## config.mk

```make
export PLATFORM = asap7
export DESIGN_NAME = reg_bank_wr_arbiter
export DESIGN_NICKNAME = d
export VERILOG_FILES = /design/src/rtl/reg_bank_wr_arbiter.sv
export SDC_FILE = /design/constraint.sdc
export NUM_CORES = 1
export LEC_CHECK = 0
export BUFFER_PORTS_ARGS = -buffer_cell BUFx2_ASAP7_75t_R
export CORE_ASPECT_RATIO = 1.5
export CORE_UTILIZATION = 35
export CORNER = BC
export CTS_BUF_LIST = BUFx4_ASAP7_75t_R BUFx8_ASAP7_75t_R BUFx16f_ASAP7_75t_R
export CTS_CLUSTER_SIZE = 16
export DETAILED_ROUTE_END_ITERATION = 16
export PLACE_DENSITY = 0.61
export SYNTH_ARGS = -nofsm -noshare
export SYNTH_HDL_FRONTEND = slang
export SYNTH_SLANG_ARGS = --single-unit
```

## constraint.sdc

```tcl
# times in ps, capacitances in fF
create_clock -name clk -period 250 [get_ports clk]
set_clock_uncertainty 15 [all_clocks]
set_input_delay 25 -clock clk [delete_from_list [all_inputs] [get_ports clk]]
set_output_delay 25 -clock clk [all_outputs]
set_load 1 [all_outputs]
```

## src/rtl/reg_bank_wr_arbiter.sv

```systemverilog
// reg_bank_wr_arbiter
//   Round-robin write arbiter and sequencer for a shared register bank.
//   Requesters offer addr/data with a valid/ready handshake. One requester
//   is granted per cycle. A granted requester may hold a lock for up to
//   MAX_BURST beats. Accepted writes are registered onto a one-hot
//   write-enable vector and a shared data bus for the bank.
//
// Ports
//   clk        : clock, rising edge
//   arst_in    : asynchronous reset, active-high
//   stall_in   : freezes arbitration, no transfers while high
//   req_valid  : per-requester request valid
//   req_lock   : per-requester burst-lock request, sampled with valid
//   req_addr   : packed addresses, requester i at [i*ADDR_W +: ADDR_W]
//   req_data   : packed data, requester i at [i*WIDTH +: WIDTH]
//   req_ready  : one-hot or zero grant; transfer = valid & ready
//   reg_we     : registered one-hot write enable to the bank
//   reg_din    : registered write data to every bank register
//   err_addr   : registered one-cycle pulse on an out-of-range address
module reg_bank_wr_arbiter #(
  parameter int unsigned NUM_REQ   = 4,
  parameter int unsigned NUM_REGS  = 8,
  parameter int unsigned WIDTH     = 20,
  parameter int unsigned ADDR_W    = 3,
  parameter int unsigned MAX_BURST = 4
) (
  input  logic                      clk,
  input  logic                      arst_in,
  input  logic                      stall_in,
  input  logic [NUM_REQ-1:0]        req_valid,
  input  logic [NUM_REQ-1:0]        req_lock,
  input  logic [NUM_REQ*ADDR_W-1:0] req_addr,
  input  logic [NUM_REQ*WIDTH-1:0]  req_data,
  output logic [NUM_REQ-1:0]        req_ready,
  output logic [NUM_REGS-1:0]       reg_we,
  output logic [WIDTH-1:0]          reg_din,
  output logic                      err_addr
);

  localparam int unsigned PTR_W = (NUM_REQ > 1) ? $clog2(NUM_REQ) : 1;
  localparam int unsigned CNT_W = $clog2(MAX_BURST + 1);

  typedef enum logic [0:0] {
    ST_IDLE  = 1'b0,
    ST_BURST = 1'b1
  } state_e;

  state_e              state_q, state_d;
  logic [PTR_W-1:0]    ptr_q, ptr_d;
  logic [PTR_W-1:0]    owner_q, owner_d;
  logic [CNT_W-1:0]    burst_cnt_q, burst_cnt_d;
  logic [NUM_REGS-1:0] reg_we_q, reg_we_d;
  logic [WIDTH-1:0]    reg_din_q, reg_din_d;
  logic                err_addr_q, err_addr_d;

  // Arbitration
  logic [2*NUM_REQ-1:0] rot_valid;
  logic                 found;
  int unsigned          k_sel;
  logic [PTR_W-1:0]     idle_idx;
  logic [NUM_REQ-1:0]   gnt_oh;

  // Valid vector is doubled and rotated by ptr so the first set bit gives
  // the wrap-around offset from ptr without variable indexing.
  always_comb begin
    rot_valid = {req_valid, req_valid} >> ptr_q;
    found     = 1'b0;
    k_sel     = 0;
    for (int unsigned k = 0; k < NUM_REQ; k++) begin
      if (!found && rot_valid[k]) begin
        found = 1'b1;
        k_sel = k;
      end
    end
    idle_idx = PTR_W'((32'(ptr_q) + k_sel) % NUM_REQ);

    gnt_oh = '0;
    for (int unsigned i = 0; i < NUM_REQ; i++) begin
      if (state_q == ST_IDLE) begin
        gnt_oh[i] = found && (idle_idx == PTR_W'(i));
      end else begin
        gnt_oh[i] = req_valid[i] && (owner_q == PTR_W'(i));
      end
    end

    // Reset also masks the grant so nothing is accepted while it is held.
    req_ready = (arst_in || stall_in) ? '0 : gnt_oh;
  end

  // Selected transfer (ready already implies valid)
  logic              xfer;
  logic [PTR_W-1:0]  sel_idx;
  logic              sel_lock;
  logic [ADDR_W-1:0] sel_addr;
  logic [WIDTH-1:0]  sel_data;

  always_comb begin
    xfer     = |req_ready;
    sel_idx  = '0;
    sel_lock = 1'b0;
    sel_addr = '0;
    sel_data = '0;
    for (int unsigned i = 0; i < NUM_REQ; i++) begin
      if (req_ready[i]) begin
        sel_idx  = PTR_W'(i);
        sel_lock = req_lock[i];
        sel_addr = req_addr[i*ADDR_W +: ADDR_W];
        sel_data = req_data[i*WIDTH +: WIDTH];
      end
    end
  end

  // FSM / pointer / burst counter
  logic [CNT_W-1:0] cnt_inc;
  logic             release_lock;

  always_comb begin
    state_d      = state_q;
    ptr_d        = ptr_q;
    owner_d      = owner_q;
    burst_cnt_d  = burst_cnt_q;
    cnt_inc      = burst_cnt_q + 1'b1;
    release_lock = 1'b0;

    case (state_q)
      ST_IDLE: begin
        if (xfer) begin
          ptr_d = PTR_W'((32'(sel_idx) + 1) % NUM_REQ);
          if (sel_lock && (MAX_BURST > 1)) begin
            state_d     = ST_BURST;
            owner_d     = sel_idx;
            burst_cnt_d = CNT_W'(1);
          end
        end
      end
      ST_BURST: begin
        if (!stall_in) begin
          if (xfer) begin
            burst_cnt_d  = cnt_inc;
            release_lock = !sel_lock || (32'(cnt_inc) == MAX_BURST);
          end else begin
            // Owner dropped valid: give the bus back.
            release_lock = 1'b1;
          end
          if (release_lock) begin
            state_d     = ST_IDLE;
            ptr_d       = PTR_W'((32'(owner_q) + 1) % NUM_REQ);
            burst_cnt_d = '0;
          end
        end
      end
      default: begin
        state_d = ST_IDLE;
      end
    endcase
  end

  // Write stage
  logic addr_ok;

  always_comb begin
    addr_ok = 32'(sel_addr) < NUM_REGS;
    for (int unsigned r = 0; r < NUM_REGS; r++) begin
      reg_we_d[r] = xfer && addr_ok && (32'(sel_addr) == r);
    end
    err_addr_d = xfer && !addr_ok;
    reg_din_d  = xfer ? sel_data : reg_din_q;
  end

  always_ff @(posedge clk or posedge arst_in) begin
    if (arst_in) begin
      state_q     <= ST_IDLE;
      ptr_q       <= '0;
      owner_q     <= '0;
      burst_cnt_q <= '0;
      reg_we_q    <= '0;
      reg_din_q   <= '0;
      err_addr_q  <= 1'b0;
    end else begin
      state_q     <= state_d;
      ptr_q       <= ptr_d;
      owner_q     <= owner_d;
      burst_cnt_q <= burst_cnt_d;
      reg_we_q    <= reg_we_d;
      reg_din_q   <= reg_din_d;
      err_addr_q  <= err_addr_d;
    end
  end

  assign reg_we   = reg_we_q;
  assign reg_din  = reg_din_q;
  assign err_addr = err_addr_q;

endmodule
```

## asap7_excerpts/config.mk

```make
# Excerpt of asap7/config.mk
# A value set with ?= is a default, which the design's own settings replace.
export DONT_USE_CELLS          = *x1p*_ASAP7* *xp*_ASAP7*
export DONT_USE_CELLS          += SDF* ICG*
export PLACE_DENSITY ?= 0.60
export MIN_ROUTING_LAYER       ?= M2
export MIN_CLK_ROUTING_LAYER   ?= M4
export MAX_ROUTING_LAYER       ?= M7
```

## asap7_excerpts/tech.lef

```lef
# Excerpt of asap7/lef/asap7_tech_1x_201209.lef
LAYER M2
  TYPE ROUTING ;
  DIRECTION HORIZONTAL ;
  WIDTH 0.018 ;
  PITCH 0.045 0.036 ;
END M2
LAYER M3
  TYPE ROUTING ;
  DIRECTION VERTICAL ;
  PITCH 0.036 ;
  WIDTH 0.018 ;
END M3
LAYER M4
  TYPE ROUTING ;
  DIRECTION HORIZONTAL ;
  PITCH 0.048 ;
  WIDTH 0.024 ;
END M4
LAYER M5
  TYPE ROUTING ;
  DIRECTION VERTICAL ;
  PITCH 0.048 ;
  WIDTH 0.024 ;
END M5
LAYER M6
  TYPE ROUTING ;
  DIRECTION HORIZONTAL ;
  PITCH 0.064 ;
  WIDTH 0.032 ;
END M6
LAYER M7
  TYPE ROUTING ;
  DIRECTION VERTICAL ;
  PITCH 0.064 ;
  WIDTH 0.032 ;
  TYPE ROUTING ;
  DIRECTION VERTICAL ;
END M7
# Excerpt of asap7/lef/asap7sc7p5t_28_R_1x_220121a.lef
SITE asap7sc7p5t
  CLASS CORE ;
  SIZE 0.054 BY 0.270 ;
END asap7sc7p5t
```

## asap7_excerpts/setRC.tcl

```tcl
# Excerpt of asap7/setRC.tcl
# kohm/um and fF/um, for estimates until the routed wires are extracted.
set_layer_rc -layer M2 -resistance 4.62311E-02 -capacitance 1.84542E-01
set_layer_rc -layer M3 -resistance 3.63251E-02 -capacitance 1.53955E-01
set_layer_rc -layer M4 -resistance 2.03083E-02 -capacitance 1.89434E-01
set_layer_rc -layer M5 -resistance 1.93005E-02 -capacitance 1.71593E-01
set_layer_rc -layer M6 -resistance 1.18619E-02 -capacitance 1.76146E-01
set_layer_rc -layer M7 -resistance 1.25311E-02 -capacitance 1.47030E-01
set_wire_rc -signal -resistance 3.23151E-02 -capacitance 1.73323E-01
set_wire_rc -clock -resistance 5.13971E-02 -capacitance 1.44549E-01
```

## asap7_excerpts/cells.lib

```liberty
/* Excerpt of the cell library that the flow read, with its values unchanged. It holds, for a
   selection of cell families, the type with the most instances after synthesis of run 1. Some cells
   of the worst setup path after synthesis of run 1 are included. Some of that path's arcs have
   their delay table, in full. Where several tables fit an arc's edges, the slowest sets its delay;
   tables that set no delay on this path are left out. Units and nominal conditions, the same in
   each file, are given once. Other cells, attributes and tables are omitted. */
/* asap7/lib/NLDM/asap7sc7p5t_AO_RVT_FF_nldm_211120.lib.gz */
library (asap7sc7p5t_AO_RVT_FF_nldm_211120) {
  delay_model : table_lookup;
  capacitive_load_unit (1,ff);
  leakage_power_unit : "1pW";
  time_unit : "1ps";
  voltage_unit : "1V";
  input_threshold_pct_fall : 50;
  input_threshold_pct_rise : 50;
  nom_temperature : 0;
  nom_voltage : 0.77;
  output_threshold_pct_fall : 50;
  output_threshold_pct_rise : 50;
  slew_lower_threshold_pct_fall : 10;
  slew_lower_threshold_pct_rise : 10;
  slew_upper_threshold_pct_fall : 90;
  slew_upper_threshold_pct_rise : 90;
  operating_conditions (PVT_0P77V_0C) {
    process : 1;
    temperature : 0;
    voltage : 0.77;
  }
  lu_table_template (delay_template_7x7_x1) {
    variable_1 : input_net_transition;
    variable_2 : total_output_net_capacitance;
  }
  cell (AO21x1_ASAP7_75t_R) {
    area : 0.08748;
    leakage_power () {
      value : 82.0151;
    }
    pin (Y) {
      direction : output;
      function : "(A1 * A2) + (B)";
    }
    pin (A1) {
      direction : input;
      capacitance : 0.620008;
      rise_capacitance : 0.620008;
      fall_capacitance : 0.611597;
    }
    pin (A2) {
      direction : input;
      capacitance : 0.634173;
      rise_capacitance : 0.634173;
      fall_capacitance : 0.634001;
    }
    pin (B) {
      direction : input;
      capacitance : 0.634463;
      rise_capacitance : 0.626818;
      fall_capacitance : 0.634463;
    }
  }
  cell (AO22x2_ASAP7_75t_R) {
    area : 0.1458;
    pin (Y) {
      direction : output;
      function : "(A1 * A2) + (B1 * B2)";
      timing () {
        related_pin : "B1";
        timing_sense : positive_unate;
        timing_type : combinational;
        when : "(!A1 * A2 * B2)";
        cell_fall (delay_template_7x7_x1) {
          index_1 ("5, 10, 20, 40, 80, 160, 320");
          index_2 ("1.44, 2.88, 5.76, 11.52, 23.04, 46.08, 92.16");
          values ( \
            "18.8397, 21.364, 25.5227, 32.8112, 46.4778, 73.3176, 126.817", \
            "20.2553, 22.7792, 26.9496, 34.2427, 47.9066, 74.7507, 128.256", \
            "23.4499, 25.9572, 30.1263, 37.3798, 51.0498, 77.8894, 131.393", \
            "28.9483, 31.5174, 35.7058, 42.9492, 56.6408, 83.479, 136.98", \
            "36.6608, 39.3609, 43.6813, 50.9964, 64.789, 91.6994, 145.177", \
            "47.7199, 50.6864, 55.2587, 62.788, 76.5275, 103.5, 157.283", \
            "63.8332, 67.1971, 72.2223, 80.1482, 93.9731, 120.732, 174.297" \
          );
        }
      }
    }
    pin (A1) {
      direction : input;
      capacitance : 0.572704;
      rise_capacitance : 0.572704;
      fall_capacitance : 0.572347;
    }
    pin (A2) {
      direction : input;
      capacitance : 0.622443;
      rise_capacitance : 0.615006;
      fall_capacitance : 0.622443;
    }
    pin (B1) {
      direction : input;
      capacitance : 0.609381;
      rise_capacitance : 0.609381;
      fall_capacitance : 0.601837;
    }
    pin (B2) {
      direction : input;
      capacitance : 0.648766;
      rise_capacitance : 0.648766;
      fall_capacitance : 0.64873;
    }
  }
}
/* asap7/lib/NLDM/asap7sc7p5t_INVBUF_RVT_FF_nldm_220122.lib.gz */
library (asap7sc7p5t_INVBUF_RVT_FF_nldm_211120) {
  cell (INVx1_ASAP7_75t_R) {
    area : 0.04374;
    leakage_power () {
      value : 32.6162;
    }
    pin (Y) {
      direction : output;
      function : "!A";
    }
    pin (A) {
      direction : input;
      capacitance : 0.683716;
      rise_capacitance : 0.683678;
      fall_capacitance : 0.683716;
    }
  }
}
/* asap7/lib/NLDM/asap7sc7p5t_OA_RVT_FF_nldm_211120.lib.gz */
library (asap7sc7p5t_OA_RVT_FF_nldm_211120) {
  cell (OA21x2_ASAP7_75t_R) {
    area : 0.10206;
    leakage_power () {
      value : 118.393;
    }
    pin (Y) {
      direction : output;
      function : "(A1 * B) + (A2 * B)";
    }
    pin (A1) {
      direction : input;
      capacitance : 0.618357;
      rise_capacitance : 0.61012;
      fall_capacitance : 0.618357;
    }
    pin (A2) {
      direction : input;
      capacitance : 0.64849;
      rise_capacitance : 0.64849;
      fall_capacitance : 0.648421;
    }
    pin (B) {
      direction : input;
      capacitance : 0.636321;
      rise_capacitance : 0.636321;
      fall_capacitance : 0.629252;
    }
  }
}
/* asap7/lib/NLDM/asap7sc7p5t_SIMPLE_RVT_FF_nldm_211120.lib.gz */
library (asap7sc7p5t_SIMPLE_RVT_FF_nldm_250407) {
  lu_table_template (delay_template_7x7) {
    variable_1 : input_net_transition;
    variable_2 : total_output_net_capacitance;
  }
  cell (NAND2x1_ASAP7_75t_R) {
    area : 0.08748;
    pin (Y) {
      direction : output;
      function : "(!A) + (!B)";
      timing () {
        related_pin : "B";
        timing_sense : negative_unate;
        timing_type : combinational;
        cell_rise (delay_template_7x7) {
          index_1 ("5, 10, 20, 40, 80, 160, 320");
          index_2 ("0.72, 1.44, 2.88, 5.76, 11.52, 23.04, 46.08");
          values ( \
            "6.22961, 8.31209, 12.2772, 19.9626, 35.14, 65.3641, 125.764", \
            "7.80387, 9.91639, 13.8902, 21.6295, 36.8554, 67.1283, 127.512", \
            "10.0462, 12.84, 17.2648, 25.0184, 40.2995, 70.6058, 131.058", \
            "13.3297, 16.99, 22.7989, 31.8865, 47.2529, 77.6117, 138.115", \
            "18.2496, 23.0692, 30.6842, 42.7136, 61.0688, 91.7357, 152.261", \
            "25.8527, 32.0535, 42.1948, 58.0262, 82.2779, 119.461, 180.477", \
            "38.1517, 46.3585, 59.5284, 80.5217, 112.785, 161.697, 236.168" \
          );
        }
      }
    }
    pin (A) {
      direction : input;
      capacitance : 1.07898;
      rise_capacitance : 1.07898;
      fall_capacitance : 1.04531;
    }
    pin (B) {
      direction : input;
      capacitance : 1.08055;
      rise_capacitance : 1.07894;
      fall_capacitance : 1.08055;
    }
  }
  cell (OR3x2_ASAP7_75t_R) {
    area : 0.10206;
    pin (Y) {
      direction : output;
      function : "(A) + (B) + (C)";
      timing () {
        related_pin : "A";
        timing_sense : positive_unate;
        timing_type : combinational;
        cell_fall (delay_template_7x7) {
          index_1 ("5, 10, 20, 40, 80, 160, 320");
          index_2 ("1.44, 2.88, 5.76, 11.52, 23.04, 46.08, 92.16");
          values ( \
            "22.7368, 25.6574, 30.3851, 38.3175, 52.4881, 79.5631, 133.181", \
            "23.9562, 26.8677, 31.597, 39.5291, 53.6926, 80.7688, 134.41", \
            "26.8068, 29.7121, 34.4338, 42.3575, 56.557, 83.638, 137.268", \
            "32.2855, 35.246, 39.9826, 47.9098, 62.1098, 89.1965, 142.821", \
            "40.2805, 43.2826, 48.1743, 56.2906, 70.7073, 97.8667, 151.453", \
            "52.152, 55.3652, 60.4281, 68.5809, 82.9737, 110.359, 164.051", \
            "70.3984, 73.9392, 79.4132, 87.9408, 102.48, 129.606, 183.379" \
          );
        }
      }
    }
    pin (A) {
      direction : input;
      capacitance : 0.654571;
      rise_capacitance : 0.654571;
      fall_capacitance : 0.653536;
    }
    pin (B) {
      direction : input;
      capacitance : 0.613134;
      rise_capacitance : 0.601292;
      fall_capacitance : 0.613134;
    }
    pin (C) {
      direction : input;
      capacitance : 0.643408;
      rise_capacitance : 0.630368;
      fall_capacitance : 0.643408;
    }
  }
}
/* asap7/lib/NLDM/asap7sc7p5t_SEQ_RVT_FF_nldm_220123.lib */
library (asap7sc7p5t_SEQ_RVT_FF_nldm_220123) {
  cell (DFFASRHQNx1_ASAP7_75t_R) {
    area : 0.37908;
    leakage_power () {
      value : 190.671;
    }
    pin (QN) {
      direction : output;
      function : "IQN";
    }
    pin (CLK) {
      direction : input;
      capacitance : 0.503152;
      rise_capacitance : 0.503152;
      fall_capacitance : 0.502958;
    }
    pin (D) {
      direction : input;
      capacitance : 0.623429;
      rise_capacitance : 0.623429;
      fall_capacitance : 0.620511;
    }
    pin (RESETN) {
      direction : input;
      capacitance : 0.802909;
      rise_capacitance : 0.802909;
      fall_capacitance : 0.800303;
    }
    pin (SETN) {
      direction : input;
      capacitance : 1.16446;
      rise_capacitance : 1.16211;
      fall_capacitance : 1.16446;
    }
    ff (IQN,IQNN) {
      clear : "!SETN";
      clocked_on : "CLK";
      next_state : "!D";
      preset : "!RESETN";
    }
  }
}
```

Word-level counts from Yosys, hierarchy flattened
Cells that the tools add are included.
{"block": "word_totals", "regBits": 36, "output_inout_bits": 33, "word_cells": 108, "inputBits": 103}
{"block": "op_classes", "shifts": 1, "bitwise": 1, "muxes": 45, "eq_ne": 19, "reduce_logical": 32, "n_addsub": 4}
{"cell": "$mux W20", "count": 4}
{"cell": "$mux W3", "count": 9}
{"cell": "$mux W1", "count": 21}
{"cell": "$logic_and A1 B1 Y1", "count": 19}
{"cell": "$eq A3 B3 Y1 const B", "count": 5}
{"cell": "$mux W2", "count": 7}
{"cell": "$eq A2 B2 Y1 const B", "count": 4}
{"cell": "$shr A8 B2 Y4", "count": 1}
{"cell": "$eq A3 B2 Y1 const B", "count": 2}
{"cell": "$ne A2 B2 Y1 const B", "count": 3}
{"cell": "$pmux W3 S2", "count": 1}
{"cell": "$reduce_and A3 Y1", "count": 2}
{"cell": "$add A2 B1 Y2 const B", "count": 2}
{"cell": "$eq A2 B1 Y1 const B", "count": 2}
{"cell": "$logic_not A1 Y1", "count": 4}
{"cell": "$logic_not A2 Y1", "count": 2}
{"cell": "$mux W4", "count": 1}
{"cell": "$pmux W2 S2", "count": 1}
{"cell": "$reduce_and A4 Y1", "count": 1}
{"cell": "$reduce_or A4 Y1", "count": 1}
{"cell": "$add A3 B1 Y3 const B", "count": 1}
{"cell": "$eq A3 B1 Y1 const B", "count": 1}
{"cell": "$logic_not A3 Y1", "count": 1}
{"cell": "$ne A3 B1 Y1 const B", "count": 1}
{"cell": "other kinds (5)", "count": 6}

Depth between registers and ports, before layout
Gate-level depths: netlist of run 1.
{"block": "depth", "depth_word": 28, "depth_mapped": 11, "ltp_nobuf": 8}

Worst setup path after synthesis of run 1
Ideal clock, no wire load.
{"block": "synth_timing", "path_kind": "register to register", "start": "register ptr_q[1]", "end": "register burst_cnt_q[2]", "stages_incl_launch_ff": 11, "setup_time_ps": 14.8, "slack_ps": -26.1, "n_path_buf": 2, "t_arrival_ps": 246.4, "required_ps": 220.2, "path_cell_list": "DFFASRHQNx1 BUFx3 NOR2x1 AO22x2 AO221x2 AO32x1 BUFx6f AO32x2 OR3x2 NAND2x1 OA211x2"}
{"block": "synth_between", "elab_chain_cells": 28, "elab_cells_between_ends": 45}
{"element": "start: declaration", "line_no": "49", "text": "logic [PTR_W-1:0] ptr_q, ptr_d;"}
{"element": "start signal: assignment", "line_no": "181", "text": "ptr_q <= ptr_d;"}
{"element": "$shr A8 B2 Y4", "line_no": "66", "text": "rot_valid = {req_valid, req_valid} >> ptr_q;"}
{"element": "$mux W1", "line_no": "70", "text": "if (!found && rot_valid[k]) begin"}
{"element": "$logic_not A1 Y1", "line_no": "70"}
{"element": "$logic_and A1 B1 Y1", "line_no": "70"}
{"element": "$mux W1", "line_no": "70"}
{"element": "$logic_not A1 Y1", "line_no": "70"}
{"element": "$logic_and A1 B1 Y1", "line_no": "70"}
{"element": "$mux W1", "line_no": "70"}
{"element": "(+12 left out)"}
{"element": "$logic_not A1 Y1", "line_no": "140", "text": "release_lock = !sel_lock || (32'(cnt_inc) == MAX_BURST);"}
{"element": "$logic_or A1 B1 Y1", "line_no": "140"}
{"element": "$mux W1", "line_no": "138", "text": "if (xfer) begin"}
{"element": "$mux W1", "line_no": "137", "text": "if (!stall_in) begin"}
{"element": "$mux W1", "line_no": "125", "text": "case (state_q)"}
{"element": "$mux W3", "line_no": "145", "text": "if (release_lock) begin"}
{"element": "$mux W3", "line_no": "137"}
{"element": "$pmux W3 S2", "line_no": "125"}
{"element": "end signal: assignment", "line_no": "183", "text": "burst_cnt_q <= burst_cnt_d;"}
{"element": "end: declaration", "line_no": "51", "text": "logic [CNT_W-1:0] burst_cnt_q, burst_cnt_d;"}
Every way passes the cells marked *; elsewhere a longest branch is shown, timed or not. The select of a mux whose other input is x is not followed.
A chain may end at the register's enable or synchronous reset.

Worst setup path in the final report of run 1
{"block": "layout_timing", "start": "register ptr_q[1]", "end": "output port req_ready[1]"}
{"block": "layout_between", "elab_chain_cells": 16, "elab_cells_between_ends": 19}
{"element": "$shr A8 B2 Y4", "line_no": "66"}
{"element": "$mux W1", "line_no": "70"}
{"element": "$logic_not A1 Y1", "line_no": "70"}
{"element": "$logic_and A1 B1 Y1", "line_no": "70"}
{"element": "$mux W1", "line_no": "70"}
{"element": "$logic_not A1 Y1", "line_no": "70"}
{"element": "$logic_and A1 B1 Y1", "line_no": "70"}
{"element": "$mux W1", "line_no": "70"}
{"element": "$logic_not A1 Y1", "line_no": "70"}
{"element": "$logic_and A1 B1 Y1", "line_no": "70"}
{"element": "$mux W2", "line_no": "70"}
{"element": "$add A2 B2 Y2", "line_no": "75", "text": "idle_idx = PTR_W'((32'(ptr_q) + k_sel) % NUM_REQ);"}
{"element": "$eq A2 B1 Y1", "line_no": "80", "text": "gnt_oh[i] = found && (idle_idx == PTR_W'(i));"}
{"element": "$logic_and A1 B1 Y1 (*)", "line_no": "80"}
{"element": "$mux W1 (*)", "line_no": "79", "text": "if (state_q == ST_IDLE) begin"}
{"element": "$mux W4 (*)", "line_no": "87", "text": "req_ready = (arst_in || stall_in) ? '0 : gnt_oh;"}
{"element": "end: declaration", "line_no": "34", "text": "output logic [NUM_REQ-1:0] req_ready,"}
Every way passes the cells marked *; elsewhere a longest branch is shown, timed or not.

The excerpt's cells in the synthesized netlist of run 1
{"cell": "INVx1", "count": 41, "area_um2": 1.793}
{"cell": "DFFASRHQNx1", "count": 36, "area_um2": 13.647}
{"cell": "AO21x1", "count": 32, "area_um2": 2.799}
{"cell": "OA21x2", "count": 25, "area_um2": 2.552}
{"cell": "NAND2x1", "count": 22, "area_um2": 1.925}
{"cell": "AO22x2", "count": 1, "area_um2": 0.146}
{"cell": "OR3x2", "count": 1, "area_um2": 0.102}
{"cell": "other types (32)", "count": 121, "area_um2": 14.216}
{"cell": "total", "count": 279, "area_um2": 37.179}

Worst setup path after synthesis of run 1, arc by arc
Ideal clock, no wire load.
{"block": "synth_launch", "path_kind": "register to register", "launch_clk_at_ps": 0.0}
{"cell": "DFFASRHQNx1", "pins": "CLK to QN", "edge_in_out": "rise to rise", "input_transition_ps": 0.0, "fanout": 1, "load_fF": 0.69, "arc_delay_ps": 35.3, "t_out_ps": 35.3}
{"cell": "BUFx3", "pins": "A to Y", "edge_in_out": "rise to rise", "input_transition_ps": 13.3, "fanout": 8, "load_fF": 6.18, "arc_delay_ps": 18.9, "t_out_ps": 54.2}
{"cell": "NOR2x1", "pins": "A to Y", "edge_in_out": "rise to fall", "input_transition_ps": 15.5, "fanout": 2, "load_fF": 1.09, "arc_delay_ps": 10.8, "t_out_ps": 65.1}
{"cell": "AO22x2", "pins": "B1 to Y", "edge_in_out": "fall to fall", "input_transition_ps": 11.8, "fanout": 2, "load_fF": 1.49, "arc_delay_ps": 20.9, "t_out_ps": 86.0}
{"cell": "AO221x2", "pins": "C to Y", "edge_in_out": "fall to fall", "input_transition_ps": 8.5, "fanout": 4, "load_fF": 3.04, "arc_delay_ps": 29.6, "t_out_ps": 115.6}
{"cell": "AO32x1", "pins": "A2 to Y", "edge_in_out": "fall to fall", "input_transition_ps": 14.5, "fanout": 1, "load_fF": 1.33, "arc_delay_ps": 24.5, "t_out_ps": 140.1}
{"cell": "BUFx6f", "pins": "A to Y", "edge_in_out": "fall to fall", "input_transition_ps": 11.6, "fanout": 9, "load_fF": 4.90, "arc_delay_ps": 15.0, "t_out_ps": 155.1}
{"cell": "AO32x2", "pins": "B1 to Y", "edge_in_out": "fall to fall", "input_transition_ps": 7.6, "fanout": 3, "load_fF": 3.06, "arc_delay_ps": 29.4, "t_out_ps": 184.5}
{"cell": "OR3x2", "pins": "A to Y", "edge_in_out": "fall to fall", "input_transition_ps": 14.6, "fanout": 5, "load_fF": 3.52, "arc_delay_ps": 29.2, "t_out_ps": 213.7}
{"cell": "NAND2x1", "pins": "B to Y", "edge_in_out": "fall to rise", "input_transition_ps": 15.5, "fanout": 2, "load_fF": 1.69, "arc_delay_ps": 12.2, "t_out_ps": 225.9}
{"cell": "OA211x2", "pins": "C to Y", "edge_in_out": "rise to rise", "input_transition_ps": 18.0, "fanout": 1, "load_fF": 0.62, "arc_delay_ps": 20.4, "t_out_ps": 246.4}
{"block": "synth_capture", "t_arrival_ps": 246.4, "required_ps": 220.2, "slack_ps": -26.1}

==> report_table.html, run 1 <==
<table>
<tr><th>Metric</th><th>Value</th></tr>
<tr><th colspan="2">Detailed routing</th></tr>
<tr><td>Average via count per standard cell</td><td>6.16</td></tr>
<tr><td>Total number of vias</td><td>3724</td></tr>
<tr><td>M3 Wirelength</td><td>approximately 600 µm</td></tr>
<tr><td>Detail Route Antenna Nets</td><td>0</td></tr>
<tr><td>DRC viols</td><td>0</td></tr>
<tr><td>Top sig layer</td><td>M5</td></tr>
<tr><td>Routed WL</td><td>1160 µm</td></tr>
<tr><td>Routed wire per std cell</td><td>1.91 µm</td></tr>
<tr><td>Sum of M4 wire segment lengths after detailed routing</td><td>118 µm</td></tr>
<tr><td>Count of routing violations after the opening detailed-route iteration</td><td>72</td></tr>
<tr><td>Wire length on M2</td><td>approximately 370 µm</td></tr>
<tr><td>Number of detailed-route iterations in the first pass</td><td>4</td></tr>
<tr><th colspan="2">Worst setup path</th></tr>
<tr><td>Worst endpoint required time</td><td>between 200 and 250 ps</td></tr>
<tr><td>Biggest cell delay along the critical path</td><td>approximately 54 ps</td></tr>
<tr><td>Crit path cell chain</td><td>NOR2x1 -&gt; AO22x2 -&gt; BUFx3 -&gt; AOI221x1 -&gt; AND4x1 -&gt; OA21x2 -&gt; BUFx6f -&gt; BUFx12f -&gt; BUFx6f</td></tr>
<tr><td>Kind of critical path</td><td>register to output pin</td></tr>
<tr><td>Maximum fanout along the worst path</td><td>4</td></tr>
<tr><td>Sort of element at the start of the critical path</td><td>register</td></tr>
<tr><td>Crit path buffers/inverters</td><td>4</td></tr>
<tr><td>Endpoint kind of the worst setup timing path</td><td>output pin</td></tr>
<tr><td>Most Frequent Cell on Critical Path</td><td>BUFx6f_ASAP7_75t_R</td></tr>
<tr><td>Slowest cell on the critical path</td><td>DFFASRHQNx1_ASAP7_75t_R</td></tr>
<tr><td>Arrival @ worst endpoint</td><td>244 ps</td></tr>
<tr><td>Family with the most delay on the worst path</td><td>compound AO/OA/AOI/OAI gates</td></tr>
<tr><th colspan="2">Synthesis</th></tr>
<tr><td>Dominant register cell in the synthesized netlist</td><td>DFFASRHQNx1_ASAP7_75t_R</td></tr>
<tr><td>Synth Area per Inst</td><td>0.133 µm²</td></tr>
<tr><td>Cell type with the largest total area after synthesis</td><td>DFFASRHQNx1_ASAP7_75t_R</td></tr>
<tr><td>Cell types with the largest area share after synthesis</td><td>DFFASRHQNx1_ASAP7_75t_R 37%, AO222x2_ASAP7_75t_R 9.4%, AO21x1_ASAP7_75t_R 7.5%, OA21x2_ASAP7_75t_R 6.9%, NAND2x1_ASAP7_75t_R 5.2%</td></tr>
<tr><td>Most frequent cell after synthesis</td><td>INVx1_ASAP7_75t_R</td></tr>
<tr><td>Number of standard cells after synthesis</td><td>279</td></tr>
<tr><td>Post-synthesis sequential area ratio</td><td>a little under two fifths</td></tr>
<tr><td>FFs w/ async S/R, synth</td><td>100%</td></tr>
<tr><td>Number of warnings printed during yosys synthesis</td><td>1</td></tr>
<tr><td>Fraction of synthesized cell area taken by the top area cell type</td><td>36.7%</td></tr>
<tr><td>Mapped cell area</td><td>37.2 µm²</td></tr>
<tr><td>Yosys reg bits</td><td>36</td></tr>
<tr><td>Most instantiated cells after synthesis</td><td>41 x INVx1_ASAP7_75t_R, 36 x DFFASRHQNx1_ASAP7_75t_R, 32 x AO21x1_ASAP7_75t_R</td></tr>
<tr><td>Distinct cells, synth</td><td>39</td></tr>
<tr><th colspan="2">CTS</th></tr>
<tr><td>Number of clock buffers inserted by TritonCTS</td><td>5</td></tr>
<tr><td>Max Buffers Root-to-Sink</td><td>2</td></tr>
<tr><td>Clock transition at the registers of the reported paths</td><td>about 16 ps</td></tr>
<tr><td>Clock insertion delay at the later pin of the skew report</td><td>roughly 41 ps</td></tr>
<tr><td>TritonCTS clock tree</td><td>built</td></tr>
<tr><td>Master cell of the clock root buffer</td><td>BUFx4_ASAP7_75t_R</td></tr>
<tr><td>H-tree Lvls</td><td>2</td></tr>
<tr><td>Clock tree sinks</td><td>36</td></tr>
<tr><th colspan="2">Placement</th></tr>
<tr><td>Post-placement setup slack</td><td>-26.4 ps</td></tr>
<tr><td>Routability cong.</td><td>0.537</td></tr>
<tr><td>Area post-placement</td><td>between 50 and 60 µm²</td></tr>
<tr><td>I/O Buffers</td><td>134</td></tr>
<tr><td>Half-perimeter wire length after detailed placement</td><td>903 µm</td></tr>
<tr><th colspan="2">Cells and area</th></tr>
<tr><td>Net total in the final layout</td><td>615</td></tr>
<tr><td>Signed area change from the synthesized netlist to the final layout</td><td>58.3%</td></tr>
<tr><td>Share of post-route cells with drive strength above 1</td><td>59.5%</td></tr>
<tr><td>Inserted Diodes</td><td>0</td></tr>
<tr><td>Share of the core filled with cells</td><td>56.6%</td></tr>
<tr><td>Final design instance area without fill</td><td>58.9 µm²</td></tr>
<tr><th colspan="2">Power and ir drop</th></tr>
<tr><td>Net switching fraction of the power</td><td>35.7%</td></tr>
<tr><td>Worst vdd ir</td><td>approximately 0.0057 V</td></tr>
<tr><td>Net Switching</td><td>496 µW</td></tr>
<tr><td>Total power per unit cell area</td><td>23700 nW/µm²</td></tr>
<tr><td>Share of power burned in the clock network</td><td>11.1%</td></tr>
<tr><td>Flop pwr share</td><td>28.4%</td></tr>
<tr><td>Total power consumption of the routed design</td><td>1.39 mW</td></tr>
<tr><td>Total internal power</td><td>approximately 900 µW</td></tr>
<tr><td>Power share of the combinational group</td><td>60.5%</td></tr>
<tr><td>Leakage Power</td><td>35.0 nW</td></tr>
<tr><th colspan="2">GRT</th></tr>
<tr><td>Total congestion overflow after global routing</td><td>0</td></tr>
<tr><td>Global Route Usage Sum</td><td>9.11%</td></tr>
<tr><td>Wire length of the first global-routing pass</td><td>approximately 1800 µm</td></tr>
<tr><td>Via count of the first global-routing pass</td><td>3654</td></tr>
<tr><td>Pin count of the biggest net entering global routing</td><td>37</td></tr>
<tr><th colspan="2">Die</th></tr>
<tr><td>Starting Density</td><td>35.8%</td></tr>
<tr><td>Placement row count</td><td>46</td></tr>
<tr><td>I/O Pins</td><td>about 140</td></tr>
<tr><td>Die Width</td><td>10.4 µm</td></tr>
<tr><td>Overall die area</td><td>about 150 µm²</td></tr>
<tr><td>Area of the core region</td><td>104 µm²</td></tr>
<tr><td>Die extent in y</td><td>14.6 µm</td></tr>
<tr><th colspan="2">Worst hold path</th></tr>
<tr><td>HP Class</td><td>input pin to asynchronous set/reset pin</td></tr>
<tr><th colspan="2">STA</th></tr>
<tr><td>Period utilization</td><td>114%</td></tr>
<tr><td>Pins Over Slew Limit</td><td>0</td></tr>
<tr><td>Total setup violations reported at the end of the flow</td><td>38</td></tr>
<tr><td>Number of failing hold endpoints at the final stage</td><td>0</td></tr>
<tr><td>Final setup slack of the worst path</td><td>-33.8 ps</td></tr>
<tr><td>RSZ-0062 raised after global routing</td><td>yes</td></tr>
<tr><td>Maximum clock frequency</td><td>3.52 GHz</td></tr>
<tr><td>Min cycle time layout</td><td>about 280 ps</td></tr>
<tr><td>Slew at the pin with the worst max-slew slack</td><td>98.3 ps</td></tr>
<tr><td>Rel. slew slack</td><td>69.3%</td></tr>
<tr><th colspan="2">Run</th></tr>
<tr><td>Maximum capacitance violations</td><td>0</td></tr>
<tr><th colspan="2">Status</th></tr>
<tr><td>Run status</td><td>finished with violations</td></tr>
<tr><td>Failing checks</td><td>setup timing</td></tr>
</table>
[power groups by stage]
| stage | logic [mW] | registers (mW) | clock network (mW) |
|---|---|---|---|
| 3_3_place_gp | 0.770 | 0.401 | 0 |
| 2_1_floorplan | 0.539 | 0.400 | 0 |
| 4_1_cts | 0.818 | 0.396 | 0.157 |
| 6_report | 0.842 | 0.396 | 0.155 |
| 5_1_grt | 0.877 | 0.402 | 0.163 |
| 3_5_place_dp | 0.774 | 0.401 | 0 |
[kinds of logic after synthesis]
logic type             Yosys count  synth area share (%)
AO/OA/AOI/OAI                  108                  35.9
AND/OR/NAND/NOR                 67                  16.4
buffers and inverters           65                  10.4
flip-flops                      36                  36.7
other                            2                 0.235
XOR/XNOR                         1                 0.431
[sequential cells by signal, indices dropped and copies added, names as in the netlist]
name	cells
reg_we	8
burst_cnt_q	3
ptr_q	2
owner_q	2
reg_din	20
state_q	1
[worst paths after layout]
kind                             start  slack (ps)           end  cells past startpoint
max                           ptr_q[1]         -34  req_ready[1]                      9
min in group clk           req_addr[4]           6     reg_we[1]                      4
max reg2reg                   ptr_q[1]         -33    reg_din[9]                     11
min reg2reg                reg_din[16]          33   reg_din[16]                      2
min                            arst_in           4     reg_we[6]                      4
max in group asynchronous      arst_in         186       state_q                      4
[worst min-delay path: cells and delay by family]
| family | cells | cell delay (ps) |
|---|---|---|
| buffers and inverters | 4 | 59 |
[final cells by class]
| class | count | area (µm²) |
|---|---|---|
| Clock buffer | 8 | 0.889 |
| Fill cell | 606 | 45.1 |
| Inverter | 42 | 1.88 |
| Multi-Input combinational cell | 177 | 20.1 |
| Sequential cell | 36 | 13.6 |
| Tap cell | 92 | 2.68 |
| Tie cell | 37 | 1.62 |
| Timing Repair Buffer | 213 | 18.0 |
[stage by stage]
| step | TNS [ps] | cells | hold WS [ps] |
|---|---|---|---|
| floorplan | -479 | 314 | 25.0 |
| global placement | -617 | 559 | 32.8 |
| detailed placement | -700 | 559 | 33.0 |
| CTS | -944 | 600 | 4.66 |
| global route | -1267 | 605 | 4.60 |
| finish | -1010 | 605 | 3.69 |
[what timing repair did]
item	CTS	global route
gates cloned	0	1
setup endpoints to repair	39	40
pin swaps	32	15
setup buffers	11	5
gates resized for setup	22	12
hold endpoints to repair	36	0
hold buffers	22	0
[layout by cell type (no fill, tap or decap), types with 3 or more instances in the layout]
cell / count
NOR2x1_ASAP7_75t_R: 9
AOI21x1_ASAP7_75t_R: 3
BUFx3_ASAP7_75t_R: 41
OA211x2_ASAP7_75t_R: 4
BUFx4_ASAP7_75t_R: 7
BUFx2_ASAP7_75t_R: 152
AO222x2_ASAP7_75t_R: 20
DFFASRHQNx1_ASAP7_75t_R: 36
BUFx12f_ASAP7_75t_R: 4
AND2x2_ASAP7_75t_R: 10
NAND2x1_ASAP7_75t_R: 22
OR2x2_ASAP7_75t_R: 4
BUFx6f_ASAP7_75t_R: 15
INVx1_ASAP7_75t_R: 39
AO32x1_ASAP7_75t_R: 3
TIEHIx1_ASAP7_75t_R: 36
OR4x1_ASAP7_75t_R: 3
AND3x1_ASAP7_75t_R: 9
OA21x2_ASAP7_75t_R: 25
AO21x1_ASAP7_75t_R: 32
INVx2_ASAP7_75t_R: 3
AO221x2_ASAP7_75t_R: 3
[per-layer routing]
layer	GRT usage, %	up-vias
M7	0	-
M6	0	0
M5	3.80	0
M4	3.36	78
M3	20.2	245
M2	16.7	1970
M1	-	1431
No activity file was read; power rests on OpenSTA's default activity.
==> inputs of run 2 (changes only) <==
HOLD_SLACK_MARGIN = 8.0   (was default)
==> run 2 against run 1 <==
The run still ends with setup timing unresolved. Clock-buffer cell count is the same. Worst setup slack lost 0.53 ps. Total power grew 0.52%. Core utilization up 1.5 points. Final area grew 2.6%. Critical path type unchanged.
==> report_table.html, run 2 (synthesis results as in run 1) <==
<table>
<tr><th>Metric</th><th>Value</th></tr>
<tr><th colspan="2">Detailed routing</th></tr>
<tr><td>DRC viols</td><td>0 (unchanged)</td></tr>
<tr><td>Routed WL</td><td>1180 µm (+1.5%)</td></tr>
<tr><td>Count of routing violations after the opening detailed-route iteration</td><td>74 (+2.8%)</td></tr>
<tr><td>Routed wire per std cell</td><td>1.88 µm (-1.9%)</td></tr>
<tr><td>Detail Route Antenna Nets</td><td>0 (unchanged)</td></tr>
<tr><td>Average via count per standard cell</td><td>6.08 (-1.2%)</td></tr>
<tr><td>Number of detailed-route iterations in the first pass</td><td>2 (-2)</td></tr>
<tr><td>Total number of vias</td><td>3806 (+2.2%)</td></tr>
<tr><th colspan="2">CTS</th></tr>
<tr><td>Max Buffers Root-to-Sink</td><td>2 (unchanged)</td></tr>
<tr><td>Master cell of the clock root buffer</td><td>BUFx4_ASAP7_75t_R</td></tr>
<tr><td>Clock tree sinks</td><td>36 (unchanged)</td></tr>
<tr><td>Clock insertion delay at the later pin of the skew report</td><td>41 ps (about the same)</td></tr>
<tr><td>TritonCTS clock tree</td><td>built</td></tr>
<tr><td>H-tree Lvls</td><td>2 (unchanged)</td></tr>
<tr><td>Number of clock buffers inserted by TritonCTS</td><td>5 (unchanged)</td></tr>
<tr><td>Clock transition at the registers of the reported paths</td><td>16 ps (about the same)</td></tr>
<tr><th colspan="2">STA</th></tr>
<tr><td>RSZ-0062 raised after global routing</td><td>yes</td></tr>
<tr><td>Number of failing hold endpoints at the final stage</td><td>0 (unchanged)</td></tr>
<tr><td>Maximum clock frequency</td><td>3.52 GHz (-0.19%)</td></tr>
<tr><td>Final setup slack of the worst path</td><td>-34.3 ps (-0.527 ps)</td></tr>
<tr><td>Min cycle time layout</td><td>284 ps (+0.527 ps)</td></tr>
<tr><td>Slew at the pin with the worst max-slew slack</td><td>98.7 ps (+0.423 ps)</td></tr>
<tr><td>Worst slack on hold paths</td><td>9.50 ps (+5.81 ps)</td></tr>
<tr><td>Period utilization</td><td>114% (+0.21 points)</td></tr>
<tr><td>Total setup violations reported at the end of the flow</td><td>38 (unchanged)</td></tr>
<tr><td>Pins Over Slew Limit</td><td>0 (unchanged)</td></tr>
<tr><td>Rel. slew slack</td><td>69.1% (-0.13 points)</td></tr>
<tr><th colspan="2">Worst setup path</th></tr>
<tr><td>Kind of critical path</td><td>register to output pin</td></tr>
<tr><td>Endpoint of the worst register-to-register path</td><td>reg_din[9]</td></tr>
<tr><td>Slowest cell on the critical path</td><td>DFFASRHQNx1_ASAP7_75t_R</td></tr>
<tr><td>Worst endpoint required time</td><td>210 ps (about the same)</td></tr>
<tr><td>R2R Setup Slk</td><td>-32 ps (about the same)</td></tr>
<tr><td>Sort of element at the start of the critical path</td><td>register</td></tr>
<tr><td>Cell depth of the worst flop-to-flop path</td><td>11 (unchanged)</td></tr>
<tr><td>Crit path cell chain</td><td>NOR2x1 -&gt; AO22x2 -&gt; BUFx3 -&gt; AOI221x1 -&gt; AND4x1 -&gt; OA21x2 -&gt; BUFx6f -&gt; BUFx12f -&gt; BUFx6f</td></tr>
<tr><td>Capture point of the worst path</td><td>req_ready[1]</td></tr>
<tr><td>Timing startpoint of the critical path</td><td>ptr_q[1]</td></tr>
<tr><td>Most Frequent Cell on Critical Path</td><td>BUFx6f_ASAP7_75t_R</td></tr>
<tr><td>Launching point of the worst reg2reg path</td><td>ptr_q[1]</td></tr>
<tr><td>Arrival @ worst endpoint</td><td>244 ps (about the same)</td></tr>
<tr><td>Maximum fanout along the worst path</td><td>4 (unchanged)</td></tr>
<tr><td>Endpoint kind of the worst setup timing path</td><td>output pin</td></tr>
<tr><td>Biggest cell delay along the critical path</td><td>54 ps (about the same)</td></tr>
<tr><th colspan="2">Placement</th></tr>
<tr><td>Routability cong.</td><td>0.537 (unchanged)</td></tr>
<tr><td>Half-perimeter wire length after detailed placement</td><td>903 µm (unchanged)</td></tr>
<tr><td>I/O Buffers</td><td>134 (unchanged)</td></tr>
<tr><th colspan="2">Die</th></tr>
<tr><td>Starting Density</td><td>35.8% (unchanged)</td></tr>
<tr><td>Placement row count</td><td>46 (unchanged)</td></tr>
<tr><td>Die Width</td><td>10.4 µm (unchanged)</td></tr>
<tr><td>Die extent in y</td><td>14.6 µm (unchanged)</td></tr>
<tr><td>I/O Pins</td><td>136 (unchanged)</td></tr>
<tr><td>Overall die area</td><td>152 µm² (unchanged)</td></tr>
<tr><td>Area of the core region</td><td>104 µm² (unchanged)</td></tr>
<tr><th colspan="2">Power and ir drop</th></tr>
<tr><td>Net switching fraction of the power</td><td>35.6% (-0.052 points)</td></tr>
<tr><td>Total power consumption of the routed design</td><td>1.40 mW (+0.52%)</td></tr>
<tr><td>Share of power burned in the clock network</td><td>11.1% (about the same)</td></tr>
<tr><td>Total internal power</td><td>901 µW (+0.60%)</td></tr>
<tr><td>Net Switching</td><td>498 µW (+0.37%)</td></tr>
<tr><td>Power share of the combinational group</td><td>60.6% (about the same)</td></tr>
<tr><td>Total power per unit cell area</td><td>23200 nW/µm² (-2.0%)</td></tr>
<tr><td>Leakage Power</td><td>35.9 nW (+2.6%)</td></tr>
<tr><td>Flop pwr share</td><td>28.3% (about the same)</td></tr>
<tr><td>Worst vdd ir</td><td>0.00572 V (+0.28%)</td></tr>
<tr><th colspan="2">Worst hold path</th></tr>
<tr><td>HP Class</td><td>input pin to register</td></tr>
<tr><th colspan="2">Cells and area</th></tr>
<tr><td>Share of post-route cells with drive strength above 1</td><td>61.0% (+1.6 points)</td></tr>
<tr><td>Signed area change from the synthesized netlist to the final layout</td><td>62.4%</td></tr>
<tr><td>Flip-flop count of the largest register after layout</td><td>20 (unchanged)</td></tr>
<tr><td>Net total in the final layout</td><td>636 (+3.4%)</td></tr>
<tr><td>Share of the core filled with cells</td><td>58.1% (+1.5 points)</td></tr>
<tr><td>Inserted Diodes</td><td>0 (unchanged)</td></tr>
<tr><td>Leading cell types in the layout, fill and taps excluded</td><td>173 x BUFx2_ASAP7_75t_R, 41 x BUFx3_ASAP7_75t_R, 39 x INVx1_ASAP7_75t_R, 36 x DFFASRHQNx1_ASAP7_75t_R, 36 x TIEHIx1_ASAP7_75t_R</td></tr>
<tr><td>Most frequent standard cell in the layout excluding fill and tap cells</td><td>BUFx2_ASAP7_75t_R</td></tr>
<tr><th colspan="2">GRT</th></tr>
<tr><td>Global Route Usage Sum</td><td>9.21% (+0.10 points)</td></tr>
<tr><td>Pin count of the biggest net entering global routing</td><td>37 (unchanged)</td></tr>
<tr><td>Via count of the first global-routing pass</td><td>3710 (+1.5%)</td></tr>
<tr><td>Total congestion overflow after global routing</td><td>0 (unchanged)</td></tr>
<tr><td>Wire length of the first global-routing pass</td><td>1780 µm (+1.3%)</td></tr>
<tr><th colspan="2">Status</th></tr>
<tr><td>Failing checks</td><td>setup timing</td></tr>
<tr><td>Run status</td><td>finished with violations</td></tr>
<tr><th colspan="2">Run</th></tr>
<tr><td>Maximum capacitance violations</td><td>0 (unchanged)</td></tr>
</table>
[run 2: changes by cell type in the layout (fill, tap and decap cells not counted)]
cell               previous run  this run
BUFx2_ASAP7_75t_R           152       173
[run 2: what timing repair did]
| item | CTS | global route |
|---|---|---|
| gates resized for setup | 22 | 12 |
| hold buffers | 41 | 2 |
| setup endpoints to repair | 39 | 40 |
| setup buffers | 11 | 5 |
| pin swaps | 32 | 16 |
| cloned | 0 | 1 |
| hold endpoints to repair | 62 | 2 |
[run 2: power by group through the flow]
stage	Clock, mW	Combinational, mW	Sequential (mW)
global placement	0	0.770	0.401
global route	0.163	0.884	0.402
detailed placement	0	0.774	0.401
floorplan	0	0.539	0.400
CTS	0.157	0.825	0.396
finish	0.155	0.849	0.396
[run 2: final cells by class]
type / count / area (µm²)
fill: 599 / 43.6
multi-input combinational: 177 / 20.1
timing repair buffer: 234 / 19.6
sequential: 36 / 13.6
tap: 92 / 2.68
inverter: 42 / 1.88
tie: 37 / 1.62
clock buffer: 8 / 0.889
[run 2: routing by layer]
metal | wire, µm | global-route usage [%] | share of wire (%)
M7 | 0 | 0 | 0
M6 | 0 | 0 | 0
M5 | 78 | 3.85 | 6.6
M4 | 119 | 3.29 | 10
M3 | 607 | 20.6 | 52
M2 | 370 | 16.9 | 31
[run 2: critical path, delay by kind of cell, from the launching register on]
| kind | cells | cell delay (ps) |
|---|---|---|
| simple gates | 2 | 41 |
| buf+inv | 4 | 49 |
| compound gates | 3 | 56 |
| flops | 1 | 54 |
[run 2: worst min-delay path by stage]
stage,from,end,slack (ps),depth (start not counted)
5_1_grt,req_data[55],reg_din[15],8,4
4_1_cts,req_data[78],reg_din[18],8,4
3_3_place_gp,reg_din[19],reg_din[19],33,2
3_5_place_dp,reg_din[11],reg_din[11],33,2
2_1_floorplan,stall_in,state_q,25,2
6_report,req_data[22],reg_din[2],9,4
[run 2: per-stage QoR]
stage	std cells	worst slack [ps]	cell area (µm²)	setup TNS, ps
floorplan	314	-26.0	39.0	-479
finish	626	-34.3	60.4	-1002
CTS	619	-35.0	59.3	-944
global placement	559	-23.3	53.4	-617
detailed placement	559	-26.4	53.4	-700
global route	626	-42.9	60.4	-1266
==> inputs of run 3 (changes only) <==
PLACE_DENSITY = 0.73   (was 0.61)
SLEW_MARGIN = 20   (was default)
==> run 3 against run 2 <==
The run still ends with setup timing unresolved. Via count is 0.89% higher. First-iteration DRC count is 30% higher. Total power is 1.1% lower. Sequential power about the same. Global-route usage is 0.57 points higher. Flip-flop and latch count did not move. Core utilization up 0.070 points. Combinational power down 1%. Die area is the same. Register-to-register slack about the same.
==> report_table.html, run 3 (synthesis results as in run 1) <==
<table>
<tr><th>Metric</th><th>Value</th></tr>
<tr><th colspan="2">Status</th></tr>
<tr><td>Run status</td><td>finished with violations</td></tr>
<tr><td>Failing checks</td><td>setup timing</td></tr>
<tr><th colspan="2">STA</th></tr>
<tr><td>Number of failing hold endpoints at the final stage</td><td>0 (unchanged)</td></tr>
<tr><td>Pins Over Slew Limit</td><td>0 (unchanged)</td></tr>
<tr><td>Period utilization</td><td>113% (-0.91 points)</td></tr>
<tr><td>Worst slack on hold paths</td><td>9.52 ps (+0.0246 ps)</td></tr>
<tr><td>Final setup slack of the worst path</td><td>-32.0 ps (+2.28 ps)</td></tr>
<tr><td>Maximum clock frequency</td><td>3.55 GHz (+0.81%)</td></tr>
<tr><td>Slew at the pin with the worst max-slew slack</td><td>91.6 ps (-7.19 ps)</td></tr>
<tr><td>Min cycle time layout</td><td>282 ps (-2.28 ps)</td></tr>
<tr><td>Rel. slew slack</td><td>71.4% (+2.2 points)</td></tr>
<tr><td>RSZ-0062 raised after global routing</td><td>yes</td></tr>
<tr><td>Total setup violations reported at the end of the flow</td><td>39 (+2.6%)</td></tr>
<tr><th colspan="2">Die</th></tr>
<tr><td>Area of the core region</td><td>104 µm² (unchanged)</td></tr>
<tr><td>Starting Density</td><td>35.8% (unchanged)</td></tr>
<tr><td>Placement row count</td><td>46 (unchanged)</td></tr>
<tr><td>Die Width</td><td>10.4 µm (unchanged)</td></tr>
<tr><td>I/O Pins</td><td>136 (unchanged)</td></tr>
<tr><td>Overall die area</td><td>152 µm² (unchanged)</td></tr>
<tr><td>Die extent in y</td><td>14.6 µm (unchanged)</td></tr>
<tr><th colspan="2">CTS</th></tr>
<tr><td>Number of clock buffers inserted by TritonCTS</td><td>5 (unchanged)</td></tr>
<tr><td>H-tree Lvls</td><td>2 (unchanged)</td></tr>
<tr><td>Clock transition at the registers of the reported paths</td><td>17 ps (about the same)</td></tr>
<tr><td>Clock tree sinks</td><td>36 (unchanged)</td></tr>
<tr><td>Master cell of the clock root buffer</td><td>BUFx4_ASAP7_75t_R</td></tr>
<tr><td>Clock insertion delay at the later pin of the skew report</td><td>42 ps (about the same)</td></tr>
<tr><td>Max Buffers Root-to-Sink</td><td>2 (unchanged)</td></tr>
<tr><td>TritonCTS clock tree</td><td>built</td></tr>
<tr><th colspan="2">Cells and area</th></tr>
<tr><td>Final design instance area without fill</td><td>60.5 µm² (+0.12%)</td></tr>
<tr><td>Area occupied by registers</td><td>13.6 µm² (unchanged)</td></tr>
<tr><td>Flip-flop count of the largest register after layout</td><td>20 (unchanged)</td></tr>
<tr><td>Inserted Diodes</td><td>0 (unchanged)</td></tr>
<tr><td>Multi-input combinational cell area</td><td>20.1 µm² (unchanged)</td></tr>
<tr><td>Most frequent standard cell in the layout excluding fill and tap cells</td><td>BUFx2_ASAP7_75t_R</td></tr>
<tr><td>Signed area change from the synthesized netlist to the final layout</td><td>62.6%</td></tr>
<tr><td>Fill cell instance count of the final layout</td><td>571 (-4.7%)</td></tr>
<tr><td>Share of post-route cells with drive strength above 1</td><td>61.3% (+0.29 points)</td></tr>
<tr><td>Net total in the final layout</td><td>640 (+0.63%)</td></tr>
<tr><td>Post-route insts no fill</td><td>630 (+0.64%)</td></tr>
<tr><td>Leading cell types in the layout, fill and taps excluded</td><td>181 x BUFx2_ASAP7_75t_R, 39 x INVx1_ASAP7_75t_R, 36 x DFFASRHQNx1_ASAP7_75t_R, 36 x TIEHIx1_ASAP7_75t_R, 36 x BUFx3_ASAP7_75t_R</td></tr>
<tr><th colspan="2">Power and ir drop</th></tr>
<tr><td>Worst vdd ir</td><td>0.00505 V (-12%)</td></tr>
<tr><td>Leakage Power</td><td>35.7 nW (-0.45%)</td></tr>
<tr><td>Total power per unit cell area</td><td>22900 nW/µm² (-1.2%)</td></tr>
<tr><td>Total power consumption of the routed design</td><td>1.38 mW (-1.1%)</td></tr>
<tr><th colspan="2">Placement</th></tr>
<tr><td>Area post-placement</td><td>53.2 µm² (-0.44%)</td></tr>
<tr><td>Routability cong.</td><td>0.557 (+3.6%)</td></tr>
<tr><td>Instance count after placement with tap cells included</td><td>557 (-0.36%)</td></tr>
<tr><td>I/O Buffers</td><td>134 (unchanged)</td></tr>
<tr><td>Half-perimeter wire length after detailed placement</td><td>880 µm (-2.6%)</td></tr>
<tr><td>Post-placement setup slack</td><td>-25.5 ps (+0.926 ps)</td></tr>
<tr><th colspan="2">GRT</th></tr>
<tr><td>Pin count of the biggest net entering global routing</td><td>37 (unchanged)</td></tr>
<tr><td>Via count of the first global-routing pass</td><td>3830 (+3.2%)</td></tr>
<tr><td>Global Route Usage Sum</td><td>9.78% (+0.57 points)</td></tr>
<tr><td>Wire length of the first global-routing pass</td><td>1870 µm (+5.0%)</td></tr>
<tr><td>Total congestion overflow after global routing</td><td>0 (unchanged)</td></tr>
<tr><th colspan="2">Detailed routing</th></tr>
<tr><td>Routed WL</td><td>1200 µm (+2.2%)</td></tr>
<tr><td>Number of detailed-route iterations in the first pass</td><td>3 (+1)</td></tr>
<tr><td>Routed wire per std cell</td><td>1.91 µm (+1.6%)</td></tr>
<tr><td>Total number of vias</td><td>3840 (+0.89%)</td></tr>
<tr><td>DRC viols</td><td>0 (unchanged)</td></tr>
<tr><td>Count of routing violations after the opening detailed-route iteration</td><td>96 (+30%)</td></tr>
<tr><td>Average via count per standard cell</td><td>6.10 (+0.25%)</td></tr>
<tr><td>Detail Route Antenna Nets</td><td>0 (unchanged)</td></tr>
<tr><th colspan="2">Run</th></tr>
<tr><td>Maximum capacitance violations</td><td>0 (unchanged)</td></tr>
<tr><th colspan="2">Worst setup path</th></tr>
<tr><td>Worst endpoint required time</td><td>262 ps (+52 ps)</td></tr>
<tr><td>Arrival @ worst endpoint</td><td>294 ps (+50 ps)</td></tr>
<tr><td>Sort of element at the start of the critical path</td><td>register</td></tr>
<tr><td>Maximum fanout along the worst path</td><td>5 (+1)</td></tr>
<tr><td>Endpoint kind of the worst setup timing path</td><td>register</td></tr>
<tr><td>Kind of critical path</td><td>register to register</td></tr>
<tr><th colspan="2">Worst hold path</th></tr>
<tr><td>HP Class</td><td>input pin to register</td></tr>
</table>
-- run 3: changes by cell type in the layout (fill, tap and decap cells not counted), sizes merged --
cell	previous run	this run
BUF	242	245
INV	42	43
-- run 3: area by class of cell --
class                   count  area share [%]
clock buffers               7            1.30
clock inverters             1           0.145
inverters                  42            3.11
multi-input cells         177            33.3
flip-flops and latches     36            22.6
well taps                  92            4.44
tie cells                  37            2.68
repair buffers            238            32.5
-- run 3: worst paths after layout --
check	from	end	slack (ps)	depth (start not counted)
worst max-delay path	ptr_q[1]	reg_we[7]	-32	11
worst min-delay path	req_data[57]	reg_din[17]	10	4
worst max register to register	ptr_q[1]	reg_we[7]	-32	11
worst min register to register	reg_din[2]	reg_din[2]	33	2
max in group asynchronous	arst_in	reg_din[14]	177	5
min in group asynchronous	arst_in	reg_we[3]	18	5
-- run 3: where the power goes --
part | internal [mW] | leakage, nW | switching [mW]
registers | 0.329 | 4.06 | 0.0662
clock network | 0.0776 | 0.674 | 0.0724
logic | 0.477 | 31.0 | 0.362
total | 0.884 | 35.7 | 0.501
-- run 3: what timing repair did --
action                                 4_1_cts  5_1_grt
gates resized for setup                     25        1
pin swaps                                   24        8
endpoints found under the hold margin       65        2
cloned                                       2        0
setup endpoints to repair                   39       39
hold buffers                                48        2
setup buffers                               13        0
-- run 3: worst max-delay path, cell delays in order (launching register included) --
cell and delay, ps:
DFFASRHQNx1_ASAP7_75t_R 49, BUFx3_ASAP7_75t_R 18, INVx2_ASAP7_75t_R 6, AO21x1_ASAP7_75t_R 17, AO221x2_ASAP7_75t_R 28, BUFx3_ASAP7_75t_R 15
AOI211x1_ASAP7_75t_R 12, OA21x2_ASAP7_75t_R 22, BUFx6f_ASAP7_75t_R 14, AO221x1_ASAP7_75t_R 28, BUFx3_ASAP7_75t_R 20, AND3x1_ASAP7_75t_R 20
-- run 3: per-stage QoR --
step	utilization, %	setup TNS, ps
floorplan	-	-479
global placement	51.2	-549
detailed placement	51.2	-657
CTS	58.0	-1002
global route	58.2	-1313
finish	58.2	-1046
-- run 3: layer usage --
metal	global-route usage, %	vias to the layer above	wire (µm)
M6	0	0	0
M5	5.30	2	96
M4	2.66	78	114
M2	18.4	2014	385
M1	-	1481	-
M3	21.2	265	604
M7	0	-	0
